### config.mk
export PLATFORM = ihp-sg13g2
export DESIGN_NAME = imem_loadable
export DESIGN_NICKNAME = d
export VERILOG_FILES = /design/src/rtl/imem_pkg.sv /design/src/rtl/imem_array.sv /design/src/rtl/imem_loadable.sv
export SDC_FILE = /design/constraint.sdc
export NUM_CORES = 2
export LEC_CHECK = 0
export ABC_CLOCK_PERIOD_IN_PS = 1600
export BUFFER_PORTS_ARGS = -buffer_cell sg13g2_buf_4
export CELL_PAD_IN_SITES_DETAIL_PLACEMENT = 1
export CELL_PAD_IN_SITES_GLOBAL_PLACEMENT = 2
export CORE_UTILIZATION = 44
export DETAILED_ROUTE_END_ITERATION = 6
export PLACE_DENSITY_LB_ADDON = 0.25
export SYNTH_ARGS = -nofsm -noshare
export SYNTH_HDL_FRONTEND = slang
export SYNTH_SLANG_ARGS = --single-unit
### constraint.sdc
create_clock -name CLK -period 1.6 [get_ports CLK]
set_clock_uncertainty 0.05 [all_clocks]
set_input_delay 0 -clock CLK [delete_from_list [all_inputs] [get_ports CLK]]
set_output_delay 0 -clock CLK [all_outputs]
set_load 0.01 [all_outputs]
### src/rtl/imem_pkg.sv
// imem_pkg: shared state encoding and default widths/halt encoding for the loadable instruction memory.
package imem_pkg;
  localparam int INST_W_DEF = 9;
  localparam int PC_W_DEF = 8;
  localparam logic [INST_W_DEF-1:0] HALT_INST_DEF = 9'h1FF;
  typedef enum logic [1:0] {LOAD, RUN, HALT} state_t;
endpackage

### src/rtl/imem_array.sv
// imem_array: DEPTH x INST_W program storage with per-word written flags,
// one write port and a combinational read that substitutes the halt word.
module imem_array #(
  parameter int INST_W = 9,
  parameter int PC_W = 8,
  parameter int DEPTH = 256,
  parameter logic [INST_W-1:0] HALT_INST = '1
) (
  input  logic              clk,
  input  logic              rst_n,
  input  logic              we_i,
  input  logic [PC_W-1:0]   waddr_i,
  input  logic [INST_W-1:0] wdata_i,
  input  logic [PC_W-1:0]   raddr_i,
  output logic [INST_W-1:0] rdata_o
);
  localparam int AW = DEPTH > 1 ? $clog2(DEPTH) : 1;
  logic [INST_W-1:0] mem_q [DEPTH];
  logic [DEPTH-1:0]  written_q;
  logic              w_in, r_in;
  assign w_in = int'(waddr_i) < DEPTH;
  assign r_in = int'(raddr_i) < DEPTH;
  // Only the written flags are reset; contents survive so a reload can patch.
  always_ff @(posedge clk or negedge rst_n)
    if (!rst_n) written_q <= '0;
    else if (we_i && w_in) written_q[waddr_i[AW-1:0]] <= 1'b1;
  always_ff @(posedge clk)
    if (we_i && w_in) mem_q[waddr_i[AW-1:0]] <= wdata_i;
  assign rdata_o = (r_in && written_q[raddr_i[AW-1:0]]) ? mem_q[raddr_i[AW-1:0]] : HALT_INST;
endmodule

### src/rtl/imem_loadable.sv
// imem_loadable: run-time loadable instruction memory with registered fetch,
// stall/flush handling, halt detection and a saturating delivered-word counter.
module imem_loadable
  import imem_pkg::*;
#(
  parameter int INST_W = INST_W_DEF,
  parameter int PC_W = PC_W_DEF,
  parameter int DEPTH = 256,
  parameter logic [INST_W-1:0] HALT_INST = INST_W'(HALT_INST_DEF),
  parameter int CNT_W = 16
) (
  input  logic              CLK,
  input  logic              rst_n,
  input  logic              load_valid,
  output logic              load_ready,
  input  logic [PC_W-1:0]   load_addr,
  input  logic [INST_W-1:0] load_data,
  input  logic              load_done,
  input  logic              fetch_en,
  input  logic [PC_W-1:0]   pc,
  input  logic              stall,
  input  logic              flush,
  input  logic              restart,
  output logic [INST_W-1:0] inst,
  output logic              inst_valid,
  output logic              halted,
  output logic [CNT_W-1:0]  fetch_count
);
  state_t            state_q, state_d;
  logic [INST_W-1:0] inst_q, inst_d, rd;
  logic              valid_q, valid_d, consume;
  logic [CNT_W-1:0]  cnt_q, cnt_d;
  assign load_ready = state_q == LOAD;
  assign consume = valid_q && !stall && !flush;
  imem_array #(.INST_W(INST_W), .PC_W(PC_W), .DEPTH(DEPTH), .HALT_INST(HALT_INST)) u_array (
    .clk(CLK), .rst_n(rst_n), .we_i(load_valid && load_ready), .waddr_i(load_addr),
    .wdata_i(load_data), .raddr_i(pc), .rdata_o(rd)
  );
  always_comb begin
    state_d = state_q;
    inst_d = inst_q;
    valid_d = valid_q;
    cnt_d = (consume && cnt_q != '1) ? cnt_q + CNT_W'(1) : cnt_q;
    case (state_q)
      LOAD: if (load_done) begin
        state_d = RUN;
        cnt_d = '0;
      end
      RUN: if (flush) valid_d = 1'b0;
      else if (!stall) begin
        valid_d = fetch_en;
        if (fetch_en) begin
          inst_d = rd;
          state_d = rd == HALT_INST ? HALT : RUN;
        end
      end
      HALT: if (restart) begin
        state_d = LOAD;
        valid_d = 1'b0;
      end else valid_d = valid_q && stall && !flush;
      default: state_d = LOAD;
    endcase
  end
  always_ff @(posedge CLK or negedge rst_n)
    if (!rst_n) begin
      state_q <= LOAD;
      inst_q <= HALT_INST;
      valid_q <= 1'b0;
      cnt_q <= '0;
    end else begin
      state_q <= state_d;
      inst_q <= inst_d;
      valid_q <= valid_d;
      cnt_q <= cnt_d;
    end
  assign inst = inst_q;
  assign inst_valid = valid_q;
  assign halted = state_q == HALT;
  assign fetch_count = cnt_q;
endmodule

==> reports/metrics.cfg <==
[clock_network]
htreeDepth = 6
cts_buffers = 393
tritoncts = built
clk_pin_slew_worst_paths_ns = 0.03
cts_buffer_depth = 4
cts_sinks = 2588
cts_root_buffer = buf_16
clk_latency_ns = 0.52

[synthesis]
synth_top_area_cell = dfrbpq_1
syn_area_mm2 = 0.221
synth_comb_area_leader = multiplexers
ys_warn_count = 1
synth_compound_area_frac = 0.0155
synth_commonest_cells = dfrbpq_1, mux2_1, mux4_1, buf_1, nor2_1
postSynthCellCount = 8109
yosysMostFrequentCell = dfrbpq_1
ys_seq_area_frac = 0.574
synth_seq_cells = 2588
synth_simple_gate_area_share = 0.0445
synth_mux_area_frac = 0.311
synth_top_area_frac = 0.574
synth_xor_area_frac = 0.000920
synth_area_leaders = dfrbpq_1, mux2_1, mux4_1
syn_avg_cell_area_um2 = 27.2
synth_ff_type = dfrbpq_1
yosysUniqueCellTypes = 38

[sta]
finalCriticalPeriod_ns = 2.29
rsz0062_at_grt = true
tns_ns = -472.97
hold_violations = 0
drv_slew = 0
fin_ws_ns = -0.692
setup_viol = 2569
slew_headroom = 0.785
worst_slew_pin_slew_ns = 0.539
drv_fanout = 4
finalCritPeriodShare = 1.43
fmax_mhz = 436

[floorplanning]
io_pins = 61
nWellTaps = 0
dieArea_mm2 = 0.553
die_w_um = 743
start_util = 0.441
core_mm2 = 0.500
die_h_um = 743
std_cell_rows = 187

[global_routing]
grt_pass1_vias = 92000
grt_pass1_wl_um = 856000
grt_max_degree = 17
grt_util_all_layers = 0.139
overflow = 0
antenna_found_initial = 15

[detailed_routing]
wl_per_cell_um = 43.9
num_vias = 85900
drt_wl_total_um = 622000
first_pass_iters = 5
drt_iter0_markers = 5151
wl_metal4_um = 23600
drt-vias-per-instance = 6.06
wl_metal3_um = 264000
drc = 0
wl_metal2_um = 331000
postRouteAntennaNets = 0

[job]
maxCapViolations = 0

[place]
portBuffers = 60
hpwl_um = 474000
gp_congestion = 0.531
dp_slack_ns = -1.20
placedCellCount = 13500

[worst_setup_path]
worst-setup-path-type = flip-flop to flip-flop
path_common_cell = nand4_1
setup.worst_path.end_class = flip-flop
cpPeakStageDelay_ns = 0.36
worst_setup_path_start_kind = flip-flop
crit_chain = mux2_1 -> mux4_1 -> a221oi_1 -> nand4_1 -> a22oi_1 -> buf_4 -> nand4_1 -> and4_2 -> and4_1 -> a21oi_2
arrival_ns = 2.62
cpMaxStageDelayCell = nand4_1
r2r_slack_ns = -0.69
worstPathMaxFanout = 2
critical_path_required_ns = 1.93

[final_layout]
drive_gt1_frac = 0.153
layout.nets = 14100
syn_to_final_growth_pct = 34.4
nFillCells = 28200
fin_cells = 14200

[power]
p_leak_nw = 13900
power_density_mw_per_mm2 = 545
ir_drop_uv = 23800

[outcome]
status = complete, but fails checks
violations = fanout limit, setup timing

[hold_path]
min_path_type = input pin to flip-flop

worst max-delay path, delay by kind of cell, from the launching register on:
| family | cells | cell delay, ns |
|---|---|---|
| and+or+nand+nor | 4 | 0.76 |
| AOI/OAI and AO/OA | 3 | 0.66 |
| muxes | 2 | 0.34 |
| DFF | 1 | 0.18 |
| buffers and inverters | 1 | 0.18 |
logic make-up after synthesis:
logic type	Yosys count
multiplexers	3104
other	1
XOR/XNOR	14
AND/OR/NAND/NOR	1150
buffers and inverters	929
flip-flops	2588
AO/OA/AOI/OAI	323
power breakdown:
| part | switching [mW] | internal (mW) |
|---|---|---|
| Sequential | 0.544 | 89.7 |
| Combinational | 4.77 | 4.54 |
| Clock | 21.1 | 41.0 |
cell type report:
class	count	area, µm²	share of cell area
clock buffers	453	20500	0.0692
clock inverters	1	10.9	0.0000367
diodes	2	10.9	0.0000367
repair buffers	4197	49600	0.167
tie cells	2304	16700	0.0563
multi-input cells	4591	83000	0.280
inverters	32	180	0.000605
flip-flops and latches	2588	127000	0.427
through the flow:
step / util / hold WS [ns] / area [µm²] / power (mW)
finish: 0.593 / 0.149 / 297000 / 162
global route: 0.593 / 0.0160 / 297000 / 165
CTS: 0.583 / 0.00572 / 292000 / 161
detailed placement: 0.534 / 0.195 / 267000 / 99.8
global placement: 0.534 / 0.180 / 267000 / 99.6
floorplan: - / 0.0470 / 237000 / 96.0
final timing paths:
| check | cells past startpoint | to | startpoint |
|---|---|---|---|
| worst min-delay path | 6 | fetch_count[0] | flush |
| min in group asynchronous | 3 | u_array.written_q[152] | rst_n |
| worst max-delay path | 10 | state_q[0] | u_array.mem_q[60][8] |
| max in group asynchronous | 6 | u_array.written_q[177] | rst_n |
| worst min register to register | 1 | u_array.written_q[129] | u_array.written_q[129] |
| worst max register to register | 10 | state_q[0] | u_array.mem_q[60][8] |
layout by cell type (no fill, tap or decap), types with 181 or more instances in the layout:
cell      netlist  final
buf_1         336   2715
buf_8         138    641
tiehi           1   2304
or2_1         215    213
mux4_1        616    616
buf_4         166    265
dfrbpq_1     2588   2581
mux2_1       2488   2487
buf_2         221    394
nor2_2          4    181
buf_16         36    603
sequential cells by signal, summed over array words and instances (netlist names):
signal and flops:
state_q 2, fetch_count 16, inst 9, u_array.written_q 256, u_array.mem_q 2304, inst_valid 1
layer usage:
layer	global-route usage	share of wire
Metal4	0.00743	0.038
Metal5	0.00257	0.0054
Metal2	0.339	0.53
Metal3	0.217	0.42
what timing repair did:
item | CTS | global route
endpoints found under the setup margin | 2530 | 2590
hold buffers | 32 | 0
resized for setup | 338 | 493
pin swaps | 98 | 123
setup buffers | 88 | 154
hold endpoints to repair | 1109 | 0
Power figures use the tool's default switching activity.
